--- src/rtl/alu_pkg.sv ---
// ----------------------------------------------------------------------------
// alu_pkg
// Shared types and constants for the 4-bit ALU and its command sequencer.
//   ALU_W        : datapath width of the ALU (fixed at 4)
//   alu_op_e     : 3-bit ALU operation encoding, 111 reserved as illegal
//   seq_state_e  : sequencer FSM states
//   op_is_legal  : helper that tells whether an opcode produces a result
// ----------------------------------------------------------------------------
package alu_pkg;

    localparam int ALU_W = 4;

    typedef enum logic [2:0] {
        OP_ADD     = 3'b000,
        OP_SUB     = 3'b001,
        OP_AND     = 3'b010,
        OP_OR      = 3'b011,
        OP_XOR     = 3'b100,
        OP_PASS_A  = 3'b101,
        OP_PASS_B  = 3'b110,
        OP_ILLEGAL = 3'b111
    } alu_op_e;

    typedef enum logic [1:0] {
        S_IDLE = 2'd0,
        S_EXEC = 2'd1,
        S_RESP = 2'd2
    } seq_state_e;

    // The only opcode that does not produce a real result is the reserved one.
    function automatic logic op_is_legal(input alu_op_e op);
        return (op != OP_ILLEGAL);
    endfunction

endpackage

--- src/rtl/alu.sv ---
// ----------------------------------------------------------------------------
// alu
// Purely combinational ALU. ADD and SUB wrap modulo 2^WIDTH; there is no
// carry or borrow output. The reserved opcode yields zero.
// Ports:
//   a      [WIDTH-1:0] in  : operand A
//   b      [WIDTH-1:0] in  : operand B
//   op     alu_op_e    in  : operation select
//   result [WIDTH-1:0] out : operation result
// ----------------------------------------------------------------------------
module alu
    import alu_pkg::*;
#(
    parameter int WIDTH = ALU_W
) (
    input  logic [WIDTH-1:0] a,
    input  logic [WIDTH-1:0] b,
    input  alu_op_e          op,
    output logic [WIDTH-1:0] result
);

    // Operation decode. Arithmetic results are simply truncated to WIDTH
    // bits, which gives the modulo wrap-around without extra logic.
    always_comb begin
        result = '0;
        case (op)
            OP_ADD:    result = a + b;
            OP_SUB:    result = a - b;
            OP_AND:    result = a & b;
            OP_OR:     result = a | b;
            OP_XOR:    result = a ^ b;
            OP_PASS_A: result = a;
            OP_PASS_B: result = b;
            default:   result = '0;
        endcase
    end

endmodule

--- src/rtl/alu_sequencer.sv ---
// ----------------------------------------------------------------------------
// alu_sequencer
// Command-side initiator for the combinational alu. A command is taken over a
// valid/ready handshake, its operands are registered and fed to the ALU, the
// result is captured one cycle later and returned over a valid/ready response
// channel together with zero and error flags.
//
// Optional feature macro: ALU_SEQ_ACC_EN
//   defined   : an accumulator tracks the last legal result; cmd_src=1 takes
//               operand A from it, and the acc port shows its value
//   undefined : no accumulator; cmd_src is ignored and acc is tied to zero
//
// Ports:
//   clk        in  : clock, rising edge
//   rst        in  : synchronous active-high reset
//   cmd_valid  in  : command present
//   cmd_ready  out : sequencer can accept a command (IDLE only)
//   cmd_op     in  : 3-bit opcode (see alu_pkg::alu_op_e)
//   cmd_a      in  : operand A
//   cmd_b      in  : operand B
//   cmd_src    in  : 0 = A from cmd_a, 1 = A from accumulator
//   rsp_valid  out : response present (RESP only)
//   rsp_ready  in  : consumer accepts the response
//   rsp_result out : captured ALU result
//   rsp_zero   out : rsp_result is zero
//   rsp_err    out : command used the reserved opcode
//   acc        out : current accumulator value
// ----------------------------------------------------------------------------
module alu_sequencer
    import alu_pkg::*;
#(
    parameter int WIDTH = ALU_W
) (
    input  logic             clk,
    input  logic             rst,
    input  logic             cmd_valid,
    output logic             cmd_ready,
    input  logic [2:0]       cmd_op,
    input  logic [WIDTH-1:0] cmd_a,
    input  logic [WIDTH-1:0] cmd_b,
    input  logic             cmd_src,
    output logic             rsp_valid,
    input  logic             rsp_ready,
    output logic [WIDTH-1:0] rsp_result,
    output logic             rsp_zero,
    output logic             rsp_err,
    output logic [WIDTH-1:0] acc
);

    seq_state_e       state;
    seq_state_e       state_next;

    logic [WIDTH-1:0] a_q;
    logic [WIDTH-1:0] b_q;
    alu_op_e          op_q;
    logic [WIDTH-1:0] a_sel;
    logic [WIDTH-1:0] alu_result;
    logic             cmd_accept;
    logic             op_legal;
    logic [WIDTH-1:0] acc_value;

    assign cmd_accept = cmd_valid && cmd_ready;
    assign op_legal   = op_is_legal(op_q);

    // The single ALU instance always looks at the operand registers, so its
    // output is stable throughout EXEC regardless of what the host does.
    alu #(
        .WIDTH (WIDTH)
    ) u_alu (
        .a      (a_q),
        .b      (b_q),
        .op     (op_q),
        .result (alu_result)
    );

`ifdef ALU_SEQ_ACC_EN
    logic [WIDTH-1:0] acc_q;

    // The accumulator follows every legal result; it is written on the same
    // edge that captures the response, so it is visible with rsp_valid and a
    // chained command issued right after the response sees the new value.
    always_ff @(posedge clk) begin
        if (rst) begin
            acc_q <= '0;
        end else if (state == S_EXEC && op_legal) begin
            acc_q <= alu_result;
        end
    end

    // Operand A comes from the accumulator when the host asks for chaining.
    always_comb begin
        a_sel = cmd_src ? acc_q : cmd_a;
    end

    assign acc_value = acc_q;
`else
    logic unused_cmd_src;

    // Without an accumulator the source select has no meaning; A is always
    // taken straight from the command.
    always_comb begin
        a_sel = cmd_a;
    end

    assign unused_cmd_src = cmd_src;
    assign acc_value      = '0;
`endif

    assign acc = acc_value;

    // State register. Reset from any state returns to IDLE, which drops an
    // in-flight command without ever producing its response.
    always_ff @(posedge clk) begin
        if (rst) begin
            state <= S_IDLE;
        end else begin
            state <= state_next;
        end
    end

    // Next-state and handshake outputs. Commands are only accepted in IDLE,
    // so a command arriving in EXEC or RESP simply waits at the host; the
    // response handshake is only meaningful in RESP.
    always_comb begin
        state_next = state;
        cmd_ready  = 1'b0;
        rsp_valid  = 1'b0;
        case (state)
            S_IDLE: begin
                cmd_ready = 1'b1;
                if (cmd_valid) begin
                    state_next = S_EXEC;
                end
            end
            S_EXEC: begin
                state_next = S_RESP;
            end
            S_RESP: begin
                rsp_valid = 1'b1;
                if (rsp_ready) begin
                    state_next = S_IDLE;
                end
            end
            default: begin
                state_next = S_IDLE;
            end
        endcase
    end

    // Operand registers. They load only on an accepted command and otherwise
    // hold, which keeps the ALU inputs steady through EXEC.
    always_ff @(posedge clk) begin
        if (rst) begin
            a_q  <= '0;
            b_q  <= '0;
            op_q <= OP_ADD;
        end else if (cmd_accept) begin
            a_q  <= a_sel;
            b_q  <= cmd_b;
            op_q <= alu_op_e'(cmd_op);
        end
    end

    // Response registers. They are written only at the end of EXEC, so they
    // cannot change while RESP waits for rsp_ready. The reserved opcode forces
    // a zero result with both zero and error flags set.
    always_ff @(posedge clk) begin
        if (rst) begin
            rsp_result <= '0;
            rsp_zero   <= 1'b0;
            rsp_err    <= 1'b0;
        end else if (state == S_EXEC) begin
            if (op_legal) begin
                rsp_result <= alu_result;
                rsp_zero   <= (alu_result == '0);
                rsp_err    <= 1'b0;
            end else begin
                rsp_result <= '0;
                rsp_zero   <= 1'b1;
                rsp_err    <= 1'b1;
            end
        end
    end

endmodule
--- config.mk ---
export PLATFORM = ihp-sg13g2
export DESIGN_NAME = alu_sequencer
export DESIGN_NICKNAME = d
export VERILOG_FILES = /design/src/rtl/alu_pkg.sv /design/src/rtl/alu.sv /design/src/rtl/alu_sequencer.sv
export SDC_FILE = /design/constraint.sdc
export NUM_CORES = 1
export LEC_CHECK = 0
export BUFFER_PORTS_ARGS = -buffer_cell sg13g2_buf_2
export CORE_MARGIN = 30
export CORE_UTILIZATION = 50
export CTS_CLUSTER_DIAMETER = 100
export DETAILED_ROUTE_END_ITERATION = 8
export GPL_ROUTABILITY_DRIVEN = 1
export PLACE_DENSITY = 0.77
export SLEW_MARGIN = 20
export SYNTH_ARGS = -nofsm -noshare
export SYNTH_HDL_FRONTEND = slang
export SYNTH_SLANG_ARGS = --single-unit
--- constraint.sdc ---
create_clock -name clk -period 2 [get_ports clk]
set_input_delay 0.2 -clock clk [delete_from_list [all_inputs] [get_ports clk]]
set_output_delay 0.2 -clock clk [all_outputs]
set_load 0.02 [all_outputs]
# Yosys cells after proc, flatten, opt, wreduce, memory -nomap -nowiden
# Index checks and enable logic that the tools add are counted.
[word_totals] register_bits=19 out_inout_bits=12
[op_classes] add_sub_neg=2 eq_ne=11 n_mux=9 bitwise=3 n_reduce_logical=5
[ops] cell="$pmux 4 s7" n=1
[ops] cell="$eq 3x3->1 const B" n=3
[ops] cell="$eq 3x2->1 const B" n=2
[ops] cell="$pmux 2 s3" n=1
[ops] cell="$add 4x4->4" n=1
[ops] cell="$and 4x4->4" n=1
[ops] cell="$logic_not 4->1" n=1
[ops] cell="$mux 1" n=4
[ops] cell="$mux 2" n=2
[ops] cell="$mux 4" n=1
[ops] cell="$ne 2x2->1 const B" n=2
[ops] cell="$or 4x4->4" n=1
[ops] cell="$sub 4x4->4" n=1
[ops] cell="$xor 4x4->4" n=1
[ops] cell="$eq 3x1->1 const B" n=1
[ops] cell="$logic_not 3->1" n=1
[ops] cell="$ne 3x3->1 const B" n=1
[ops] cell="$eq 2x1->1 const B" n=1
[ops] cell="$eq 2x2->1 const B" n=1
[ops] cell="$logic_not 2->1" n=1
[ops] cell="$reduce_and 2->1" n=1
[ops] cell="$logic_and 1x1->1" n=1

# Logic depth before layout (Yosys ltp)
# Gate-level depths: netlist (run 1).
[depth] depth_word=4 mapped_depth=8 mapped_depth_nobuf=7

# Cells and area by module
# From an unflattened synthesis (run 1), not the netlist that was laid out.
[hier_totals] cells_unflattened=172 area_unflattened_um2=2396.6
[by_module_without_submodules] module="alu_sequencer" instances=1 cells_per_inst=94 area_per_inst_um2=1622.1 seq_area_each_um2=930.8
[by_module_without_submodules] module="alu" instances=1 cells_per_inst=78 area_per_inst_um2=774.6 seq_area_each_um2=0.0

# Worst setup path after synthesis (run 1)
# No wires, ideal clock.
[synth_path] path_type="reg-to-reg" start="reg a_q[0]" end="reg rsp_zero" t_arrival_ps=1178 required_ps=1884 slack_ps=706 path_stages_with_launch=8 path_cell_list="dfrbpq_1 > xor2_1 > a21o_1 > nand4_1 > a221oi_1 > and3_1 > and4_1 > a21o_1"
[synth_between] elab_chain_len=4
[synth_rtl] item="from (decl)" line="alu_sequencer.sv:53" rtl="logic [WIDTH-1:0] a_q;"
[synth_rtl] item="from (signal assigned)" line="alu_sequencer.sv:158" rtl="a_q <= a_sel;"
[synth_rtl] item="$sub 4x4->4, or another cell as far along" line="alu.sv:28" rtl="OP_SUB: result = a - b;"
[synth_rtl] item="$pmux 4 s7 *" line="alu.sv:26" rtl="case (op)"
[synth_rtl] item="$logic_not 4->1 *" line="alu_sequencer.sv:175" rtl="rsp_zero <= (alu_result == '0);"
[synth_rtl] item="$mux 1 *" line="alu_sequencer.sv:173" rtl="if (op_legal) begin"
[synth_rtl] item="to (signal assigned)" line="alu_sequencer.sv:175"
[synth_rtl] item="to (decl)" line="alu_sequencer.sv:45" rtl="output logic rsp_zero,"
# Every way passes the cells marked *; elsewhere a longest branch is shown, timed or not.
# A chain may end at the register's enable or synchronous reset.

# Final worst setup path (run 1)
[layout_path] start="reg op_q[0]" end="reg rsp_result[3]"
[layout_between] elab_chain_len=3
[layout_rtl] item="from (decl)" line="alu_sequencer.sv:55" rtl="alu_op_e op_q;"
[layout_rtl] item="from (signal assigned)" line="alu_sequencer.sv:160" rtl="op_q <= alu_op_e'(cmd_op);"
[layout_rtl] item="$eq 3x3->1, or another cell as far along" line="alu.sv:26"
[layout_rtl] item="$pmux 4 s7" line="alu.sv:26"
[layout_rtl] item="$mux 4 *" line="alu_sequencer.sv:173"
[layout_rtl] item="to (signal assigned)" line="alu_sequencer.sv:174" rtl="rsp_result <= alu_result;"
[layout_rtl] item="to (decl)" line="alu_sequencer.sv:44" rtl="output logic [WIDTH-1:0] rsp_result,"
# Marked as above.

==> metrics.md, run 1 <==
| Metric | Value |
|---|---|
| HP Class | `in2reg` |
| Syn avg cell area | `around 14 um2` |
| Port Buffers | `22` |
| Initial antenna violation count | `0` |
| Drt initial violations | `90` |
| Compound-cell area share of the yosys netlist | `between 10% and 20%` |
| Final core utilization | `between 50% and 60%` |
| CTS Hold Bufs | `0` |
| Number of max-cap violations | `0` |
| Routed Antenna Nets | `0` |
| Grt ovf | `0` |
| Skew-Pair Late Insertion Delay | `180 ps` |
| Xor/xnor cell area share of the yosys netlist | `about 3.6%` |
| Unrepaired setup endpoints after global routing | `no` |
| Max-fanout violation count | `0` |
| Synth-to-layout area growth | `12.9%` |
| Post-DR wirelength/cell | `approximately 21 um` |
| Setup-failing EPs final | `0` |
| Critical path's most frequent cell | `a221oi_1` |
| Status | `complete, no violations` |
| Syn. warnings | `1` |
| Critical path's largest stage delay | `between 200 and 250 ps` |
| CTS tree | `done` |
| Post-synth top flop | `dfrbpq_1` |
| Layout Nets | `236` |
| Tap cells | `0` |
| Row cnt | `18` |
| Netlist Area Pre-Place | `approximately 2400 um2` |
| Post-synth top area share | `a little under two fifths` |
| # DRC | `0` |
| Via density per instance | `5.78` |
| IO Count | `28` |
| H-tree levels | `2` |
| Total negative setup slack | `0 ps` |
| Post-CTS setup buffer count | `0` |
| Die area | `16900 um2` |
| First-pass GRT wire length | `slightly below 8 mm` |
| Synth area leaders | `dfrbpq_1 (38%), nand2_1 (8.9%), a21oi_1 (7.4%)` |
| Worst vdd ir | `around 0.0087 V` |
| Final min period | `roughly 1600 ps` |
| Total GRT Usage | `under 10%` |
| Data required time of the critical path | `a little over 2000 ps` |
| Crit-path max FO | `8` |
| PD cells | `between 300 and 400 nW/um2` |
| Clk root buf | `buf_4` |
| Clock sink count | `19` |
| Vert. Die Dim | `around 130 um` |
| Fin. max-slew vios | `0` |
| Post-CTS sizing | `0` |
| Buf+Inv Stages, Crit Path | `2` |
| Crit path capture type | `flip-flop` |
| Share of cells above drive strength 1 | `about 15%` |
| GPL Wtd Cong | `a little over 0.5` |
| Simple-Gate Fraction of Synth Area | `28.7%` |
| Slew of the pin with the lowest slew margin | `roughly 230 ps` |
| Worst clock skew | `approximately 2.7 ps` |
| Die X | `~130 um` |
| Fmax | `643 MHz` |
| Clock buffer count from CTS | `5` |
| Leading area contributor after synthesis | `dfrbpq_1` |
| Pin count of the biggest net entering global routing | `9` |
| Pleak | `135 nW` |
| Crit-path leading delay family | `compound AO/OA/AOI/OAI gates` |
| Number of synthesized register bits | `19` |
| Vias | `1265` |
| CP Launch Type | `flip-flop` |
| Count leader, synth | `nand2_1` |
| Clk buf depth | `2` |
| Detailed Place HPWL | `~3.8 mm` |
| Initial Utilization | `roughly half` |
| Proportion of synthesized area in mux cells | `less than 1%` |
| Worst slew margin | `around 91%` |
| Critical path's slowest cell | `dfrbpq_1` |
| Final count of hold timing violations | `0` |
| WS Path Type | `reg2reg` |
| Gate Count Post-Synth | `between 150 and 200` |
| Vias in the first global route | `between 1000 and 1500` |
| Period utilisation layout | `just under 80%` |
| Ant. Diodes | `0` |
| Distinct cells, synth | `34` |
| Critical path cell sequence | `buf_1 -> buf_1 -> nand2_1 -> o21ai_1 -> a221oi_1 -> a221oi_1 -> xnor2_1 -> nand2_2 -> a221oi_1` |
| Main combinational cell family by area after synthesis | `simple AND/OR/NAND/NOR gates` |
| Seq/Total Area, Yosys | `38.1%` |
| Arrival @ worst endpoint | `roughly 1600 ps` |
| CORE AREA | `around 4700 um2` |
| Synth top cells by count | `nand2_1 (30), a21oi_1 (20), dfrbpq_1 (19)` |
| Post-Route WL | `around 4.7 mm` |
| Clk slew on worst S/H paths | `roughly 40 ps` |
| Fin Hold WS | `roughly 180 ps` |
| DRT Pass-1 Iters | `4` |
==> final cells by class <==
class                   count  area (um2)
inverters                  10        54.4
repair buffers             32         272
tie cells                  23         167
flip-flops and latches     19         931
clock inverters             1        5.44
clock buffers               5        72.6
multi-input cells         129        1260
fillers                   263        1980
==> metrics by stage <==
stage / std cells / cell area [um2] / setup slack [ps] / power [mW]
detailed placement: 213 / 2680 / 464 / 0.715
global route: 219 / 2760 / 258 / 0.927
floorplan: 194 / 2590 / 706 / 0.685
finish: 219 / 2760 / 445 / 0.888
CTS: 219 / 2760 / 450 / 0.892
global placement: 213 / 2680 / 505 / 0.710
==> power breakdown <==
part / switching (mW) / internal, mW / total [mW]
clock network: 0.0834 / 0.0933 / 0.177
registers: 0.0153 / 0.542 / 0.557
logic: 0.0893 / 0.0646 / 0.154
==> registers in the layout, indices dropped and copies added (netlist names) <==
| register | flops |
|---|---|
| rsp_zero | 1 |
| a_q | 4 |
| rsp_err | 1 |
| op_q | 3 |
| rsp_result | 4 |
| b_q | 4 |
| state | 2 |
==> path summary, 6_finish.rpt <==
check | start | end | slack, ps | depth (start not counted)
worst min-delay path | cmd_b[1] | b_q[1] | 180 | 3
worst max-delay path | op_q[0] | rsp_result[3] | 440 | 9
worst max register to register | op_q[0] | rsp_result[3] | 440 | 9
worst min register to register | rsp_result[0] | rsp_result[0] | 310 | 2
==> cell usage in the layout, fill, tap and decap left out, drive strengths merged <==
cell type and instances:
buf 37, nand2 31, a21oi 20, dfrbpq 19
tiehi 19, nor2 13, inv 11, o21ai 7
nor2b 7, a221oi 6, nor3 6, nand2b 5
a21o 5, a22oi 5, xnor2 4, and3 4
tielo 4, and2 3, or2 3, nand3b 2
xor2 2, and4 2, mux2 1, nand4 1
nand3 1, nor4 1
==> worst min-delay path: stages <==
cell,delay [ps]
buf_2,60
nand2_1,30
a21oi_1,50
==> logic make-up after synthesis <==
logic type      count (synthesis)
compound gates                 43
xor+xnor                        6
buf+inv                        23
flops                          19
mux                             1
other cells                     2
simple gates                   79
==> per-layer routing <==
| metal | up-vias | track usage (%) | routed length [um] |
|---|---|---|---|
| Metal3 | 36 | 5.69 | 1900 |
| Metal1 | 665 | - | - |
| Metal5 | - | 0 | 0 |
| Metal2 | 564 | 10.4 | 2640 |
| Metal4 | 0 | 0 | 136 |
Power figures use the tool's default switching activity.
==> run 2: changes to the inputs <==
clock period = 1.45 ns   (was 2 ns; I/O delays follow)
==> metrics.md, run 2 (same netlist as run 1, synthesis figures left out) <==
| Metric | Value |
|---|---|
| Status | `complete, no violations` |
| Drt initial violations | `67 (-26%)` |
| Arrival @ worst endpoint | `1430 ps (-170 ps)` |
| Final core utilization | `59.6% (+1.4 points)` |
| Vias in the first global route | `1312 (+1.2%)` |
| First-pass GRT wire length | `7.80 mm (+1.0%)` |
| Clock sink count | `19 (unchanged)` |
| Row cnt | `18 (unchanged)` |
| Hold depth | `2 (-1)` |
| CTS tree | `done` |
| Worst clock skew | `2.74 ps (+0.0351 ps)` |
| Die area | `16900 um2 (unchanged)` |
| FF-to-FF Start | `op_q[0]` |
| Ant. Diodes | `0 (unchanged)` |
| Fmax | `723 MHz (+12%)` |
| Worst vdd ir | `0.00717 V (-17%)` |
| Pleak | `130 nW (-3.7%)` |
| Synth-to-layout area growth | `15.6%` |
| Hold_sp | `rst` |
| Crit path capture type | `flip-flop` |
| Final count of hold timing violations | `0 (unchanged)` |
| GPL Wtd Cong | `0.503 (about the same)` |
| Share of cells above drive strength 1 | `16.8% (+1.7 points)` |
| Final min period | `1380 ps (-171 ps)` |
| Worst slew margin | `90.6% (about the same)` |
| Largest regs | `a_q (4), b_q (4), rsp_result (4)` |
| Via density per instance | `5.71 (-1.1%)` |
| Initial Utilization | `51.6% (unchanged)` |
| Clock buffer count from CTS | `5 (unchanged)` |
| WS Path Type | `reg2reg` |
| Die X | `130 um (unchanged)` |
| # DRC | `0 (unchanged)` |
| Data required time of the critical path | `1500 ps (-550 ps)` |
| Port Buffers | `22 (unchanged)` |
| Skew-Pair Late Insertion Delay | `190 ps (about the same)` |
| Clk slew on worst S/H paths | `40 ps (about the same)` |
| Fillers | `271 (+3.0%)` |
| Multi-input gate area | `1260 um2 (+0.14%)` |
| Unrepaired setup endpoints after global routing | `no` |
| Vias | `1291 (+2.1%)` |
| Total GRT Usage | `3.99% (+0.10 points)` |
| Clk buf depth | `2 (unchanged)` |
| H-tree levels | `2 (unchanged)` |
| Initial antenna violation count | `0 (unchanged)` |
| Post-DR wirelength/cell | `21.1 um (-0.98%)` |
| DRT Pass-1 Iters | `4 (unchanged)` |
| Number of max-cap violations | `0 (unchanged)` |
| Register area | `934 um2 (+0.39%)` |
| Crit-path max FO | `7 (-1)` |
| Layout Nets | `243 (+3.0%)` |
| PD cells | `438 nW/um2 (+36%)` |
| IO Count | `28 (unchanged)` |
| Period utilisation layout | `95.4% (+18 points)` |
| Clk root buf | `buf_4` |
| R2r endpoint | `rsp_result[3]` |
| Tap cells | `0 (unchanged)` |
| R2R cell count | `7 (-2)` |
| HP Class | `in2reg` |
| Routed Antenna Nets | `0 (unchanged)` |
| Most frequent cells in the layout | `nand2_1 (30), buf_2 (23), a21oi_1 (20)` |
| Pin count of the biggest net entering global routing | `9 (unchanged)` |
| Fin. max-slew vios | `0 (unchanged)` |
| Grt ovf | `0 (unchanged)` |
| Max-fanout violation count | `0 (unchanged)` |
| Hold Path End | `state[1]` |
| Setup ws final | `66.1 ps (-379 ps)` |
| Reg-to-reg slack, setup | `70 ps (-380 ps)` |
| CORE AREA | `4740 um2 (unchanged)` |
| Setup crit start | `op_q[0]` |
| Most common cell after layout, fill and taps aside | `nand2_1` |
| Setup-failing EPs final | `0 (unchanged)` |
| Total negative setup slack | `0 ps (unchanged)` |
| CTS Hold Bufs | `0 (unchanged)` |
| CP Launch Type | `flip-flop` |
| Slew of the pin with the lowest slew margin | `236 ps (+1.21 ps)` |
| Detailed Place HPWL | `3.97 mm (+3.2%)` |
| Dpl ws | `60.8 ps (-403 ps)` |
| Post-Route WL | `4.77 mm (+2.2%)` |
| Vert. Die Dim | `130 um (unchanged)` |
run 2: changes by cell type in the layout (fill, tap and decap cells not counted), sizes merged:
cell / before / now
buf: 37 / 44
run 2: area by class of cell:
cell class	instances	area share [%]
Timing Repair Buffer	39	11.8
Sequential cell	19	33.1
Inverter	10	1.93
Multi-Input combinational cell	129	44.5
Tie cell	23	5.91
Clock inverter	1	0.193
Clock buffer	5	2.57
run 2: what timing repair did:
item,CTS,global route
resized for setup,0,5
setup buffers,0,2
setup endpoints to repair,0,2
run 2: report_power, final:
group / switching (mW) / total [mW] / internal, mW
combinational: 0.127 / 0.223 / 0.0958
clock: 0.116 / 0.244 / 0.129
sequential: 0.0211 / 0.770 / 0.748
total: 0.264 / 1.24 / 0.973
run 2: worst max path at each step:
stage,to
2_1_floorplan,rsp_zero
3_3_place_gp,rsp_zero
3_5_place_dp,rsp_result[3]
4_1_cts,rsp_result[3]
5_1_grt,rsp_zero
6_report,rsp_result[3]
run 2: routing by layer:
layer / vias to the layer above / routed length (um) / track usage (%)
Metal1: 682 / - / -
Metal2: 568 / 2640 / 10.9
Metal3: 41 / 1920 / 5.46
Metal4: 0 / 215 / 0.265
Metal5: - / 0 / 0
run 2: stage by stage:
step | total power [mW] | hold WS [ps] | instance area [um2] | instances
3_5_place_dp | 0.993 | 291 | 2720 | 218
5_1_grt | 1.29 | 121 | 2820 | 226
2_1_floorplan | 0.945 | 247 | 2590 | 194
4_1_cts | 1.24 | 119 | 2800 | 224
3_3_place_gp | 0.983 | 291 | 2720 | 218
6_report | 1.24 | 124 | 2820 | 226
run 2: critical path, cell delays in order (launching register included):
cell and delay, ps:
dfrbpq_2 220, buf_1 150, a221oi_1 260, nor3_2 90, a221oi_1 180, xnor2_1 140, nand2_2 80, a221oi_1 120
==> run 3: changes to the inputs <==
BUFFER_PORTS_ARGS = unset   (was -buffer_cell sg13g2_buf_2)
DONT_BUFFER_PORTS = 1   (was unset)
PLACE_DENSITY = 0.71   (was 0.77)
==> metrics.md, run 3 (same netlist as run 1, synthesis figures left out) <==
| Metric | Value |
|---|---|
| H-tree levels | `2 (unchanged)` |
| Hold Path End | `op_q[0]` |
| Ant. Diodes | `0 (unchanged)` |
| Most common cell after layout, fill and taps aside | `nand2_1` |
| R2R cell count | `8 (+1)` |
| Fmax | `740 MHz (+2.4%)` |
| Total negative setup slack | `0 ps (unchanged)` |
| Total Power | `1.22 mW (-1.5%)` |
| Fillers | `280 (+3.3%)` |
| Grt ovf | `0 (unchanged)` |
| Reg-to-reg slack, setup | `100 ps (+30 ps)` |
| Crit-path leading delay family | `compound AO/OA/AOI/OAI gates` |
| Critical path cell sequence | `buf_2 -> nand2_1 -> o21ai_1 -> a221oi_1 -> a221oi_1 -> xnor2_1 -> nand2_2 -> a221oi_1` |
| Worst vdd ir | `0.00404 V (-44%)` |
| Clk root buf | `buf_4` |
| Fin. max-slew vios | `0 (unchanged)` |
| Largest regs | `a_q (4), b_q (4), rsp_result (4)` |
| Slew of the pin with the lowest slew margin | `248 ps (+12.3 ps)` |
| Period utilisation layout | `93.2% (-2.3 points)` |
| Critical path's most frequent cell | `a221oi_1` |
| Detailed Place HPWL | `3.77 mm (-5.1%)` |
| Routed Antenna Nets | `0 (unchanged)` |
| FF-to-FF Start | `op_q[0]` |
| Total GRT Usage | `3.77% (-0.21 points)` |
| Status | `complete, no violations` |
| Fin Hold WS | `4.00 ps (-120 ps)` |
| Vias | `1193 (-7.6%)` |
| WS Path Type | `reg2reg` |
| CORE AREA | `4740 um2 (unchanged)` |
| Crit-path max FO | `7 (unchanged)` |
| Clock buffer count from CTS | `5 (unchanged)` |
| Most frequent cells in the layout | `nand2_1 (30), a21oi_1 (20), tiehi (19)` |
| Worst slew margin | `90.1% (-0.49 points)` |
| Critical path's slowest cell | `dfrbpq_2` |
| PD cells | `458 nW/um2 (+4.4%)` |
| Initial Utilization | `51.6% (unchanged)` |
| Crit path capture type | `flip-flop` |
| Arrival @ worst endpoint | `1400 ps (-30 ps)` |
| # DRC | `0 (unchanged)` |
| Synth-to-layout area growth | `9.06%` |
| R2r endpoint | `rsp_result[3]` |
| CTS tree | `done` |
| Pin count of the biggest net entering global routing | `19 (+10)` |
| IO Count | `28 (unchanged)` |
| Design Area, Final | `2660 um2 (-5.7%)` |
| Post-Route WL | `4.67 mm (-2.2%)` |
| Unrepaired setup endpoints after global routing | `no` |
| Pleak | `137 nW (+5.6%)` |
| Worst clock skew | `5.99 ps (+3.25 ps)` |
| CP Launch Type | `flip-flop` |
| Buf+Inv Stages, Crit Path | `1 (unchanged)` |
| Skew-Pair Late Insertion Delay | `190 ps (about the same)` |
| Post-DR wirelength/cell | `22.7 um (+7.3%)` |
| Layout Nets | `223 (-8.2%)` |
| Initial antenna violation count | `0 (unchanged)` |
| Via density per instance | `5.79 (+1.4%)` |
| Share of cells above drive strength 1 | `8.74% (-8.1 points)` |
| Number of max-cap violations | `0 (unchanged)` |
| Drt initial violations | `77 (+15%)` |
| Max-fanout violation count | `0 (unchanged)` |
| Row cnt | `18 (unchanged)` |
| Clk slew on worst S/H paths | `40 ps (about the same)` |
| Die area | `16900 um2 (unchanged)` |
| Multi-input gate area | `1260 um2 (unchanged)` |
| Register area | `934 um2 (unchanged)` |
| Data required time of the critical path | `1500 ps (about the same)` |
| Clock sink count | `19 (unchanged)` |
| Clk buf depth | `2 (unchanged)` |
| Tap cells | `0 (unchanged)` |
| Post-DP Area | `2510 um2 (-7.7%)` |
| First-pass GRT wire length | `7.26 mm (-6.9%)` |
| Hold_sp | `rst` |
| Critical path's largest stage delay | `220 ps (-40 ps)` |
| Vias in the first global route | `1188 (-9.5%)` |
| Final count of hold timing violations | `0 (unchanged)` |
| Final min period | `1350 ps (-32.8 ps)` |
| Port Buffers | `0 (-100%)` |
| Setup-failing EPs final | `0 (unchanged)` |
| DRT Pass-1 Iters | `4 (unchanged)` |
| HP Class | `in2reg` |
| Hold depth | `1 (-1)` |
| Vert. Die Dim | `130 um (unchanged)` |
| GPL Wtd Cong | `0.507 (+0.83%)` |
| Die X | `130 um (unchanged)` |
-- run 3: cell types whose count changed in the layout (fill, tap and decap cells not counted), sizes merged --
cell and delta:
dlygate4sd3 +3, buf -23
-- run 3: power by group --
group	internal [mW]	switching, mW
combinational	0.0843	0.112
sequential	0.749	0.0278
clock	0.129	0.117
-- run 3: per-layer routing --
metal   wire (um)  part of all wire (%)  global-route usage, %
Metal4         79                   1.7                 0.0529
Metal3       1960                    42                   5.32
Metal5          0                     0                      0
Metal2       2630                    56                   10.3
-- run 3: how the worst max path moves through the flow --
| stage | from | end | slack (ps) | cells after the start |
|---|---|---|---|---|
| 2_1_floorplan | a_q[0] | rsp_zero | 160 | 7 |
| 3_3_place_gp | op_q[0] | rsp_zero | 70 | 8 |
| 3_5_place_dp | op_q[0] | rsp_zero | 40 | 8 |
| 4_1_cts | op_q[0] | rsp_zero | 20 | 7 |
| 5_1_grt | b_q[0] | rsp_result[3] | 5 | 7 |
| 6_report | op_q[0] | rsp_result[3] | 100 | 8 |
-- run 3: metrics by stage --
step                      util, %  worst slack [ps]  std cells
final                        56.2              98.9        206
after global placement       53.0              74.8        194
after CTS                    54.6              21.9        200
after global routing         56.2              4.65        206
after floorplan                 -               156        194
after detailed placement     53.0              42.0        194
-- run 3: what timing repair did --
| item | CTS | global route |
|---|---|---|
| hold endpoints to repair | 0 | 6 |
| resized for setup | 0 | 4 |
| hold buffers | 0 | 3 |
| setup buffers | 0 | 3 |
| endpoints found under the setup margin | 0 | 2 |
-- run 3: final cells by class --
class,count,share of cell area [%]
multi-input cells,129,47.2
flip-flops and latches,19,35.1
repair buffers,19,6.47
tie cells,23,6.27
clock buffers,5,2.72
inverters,10,2.04
clock inverters,1,0.204
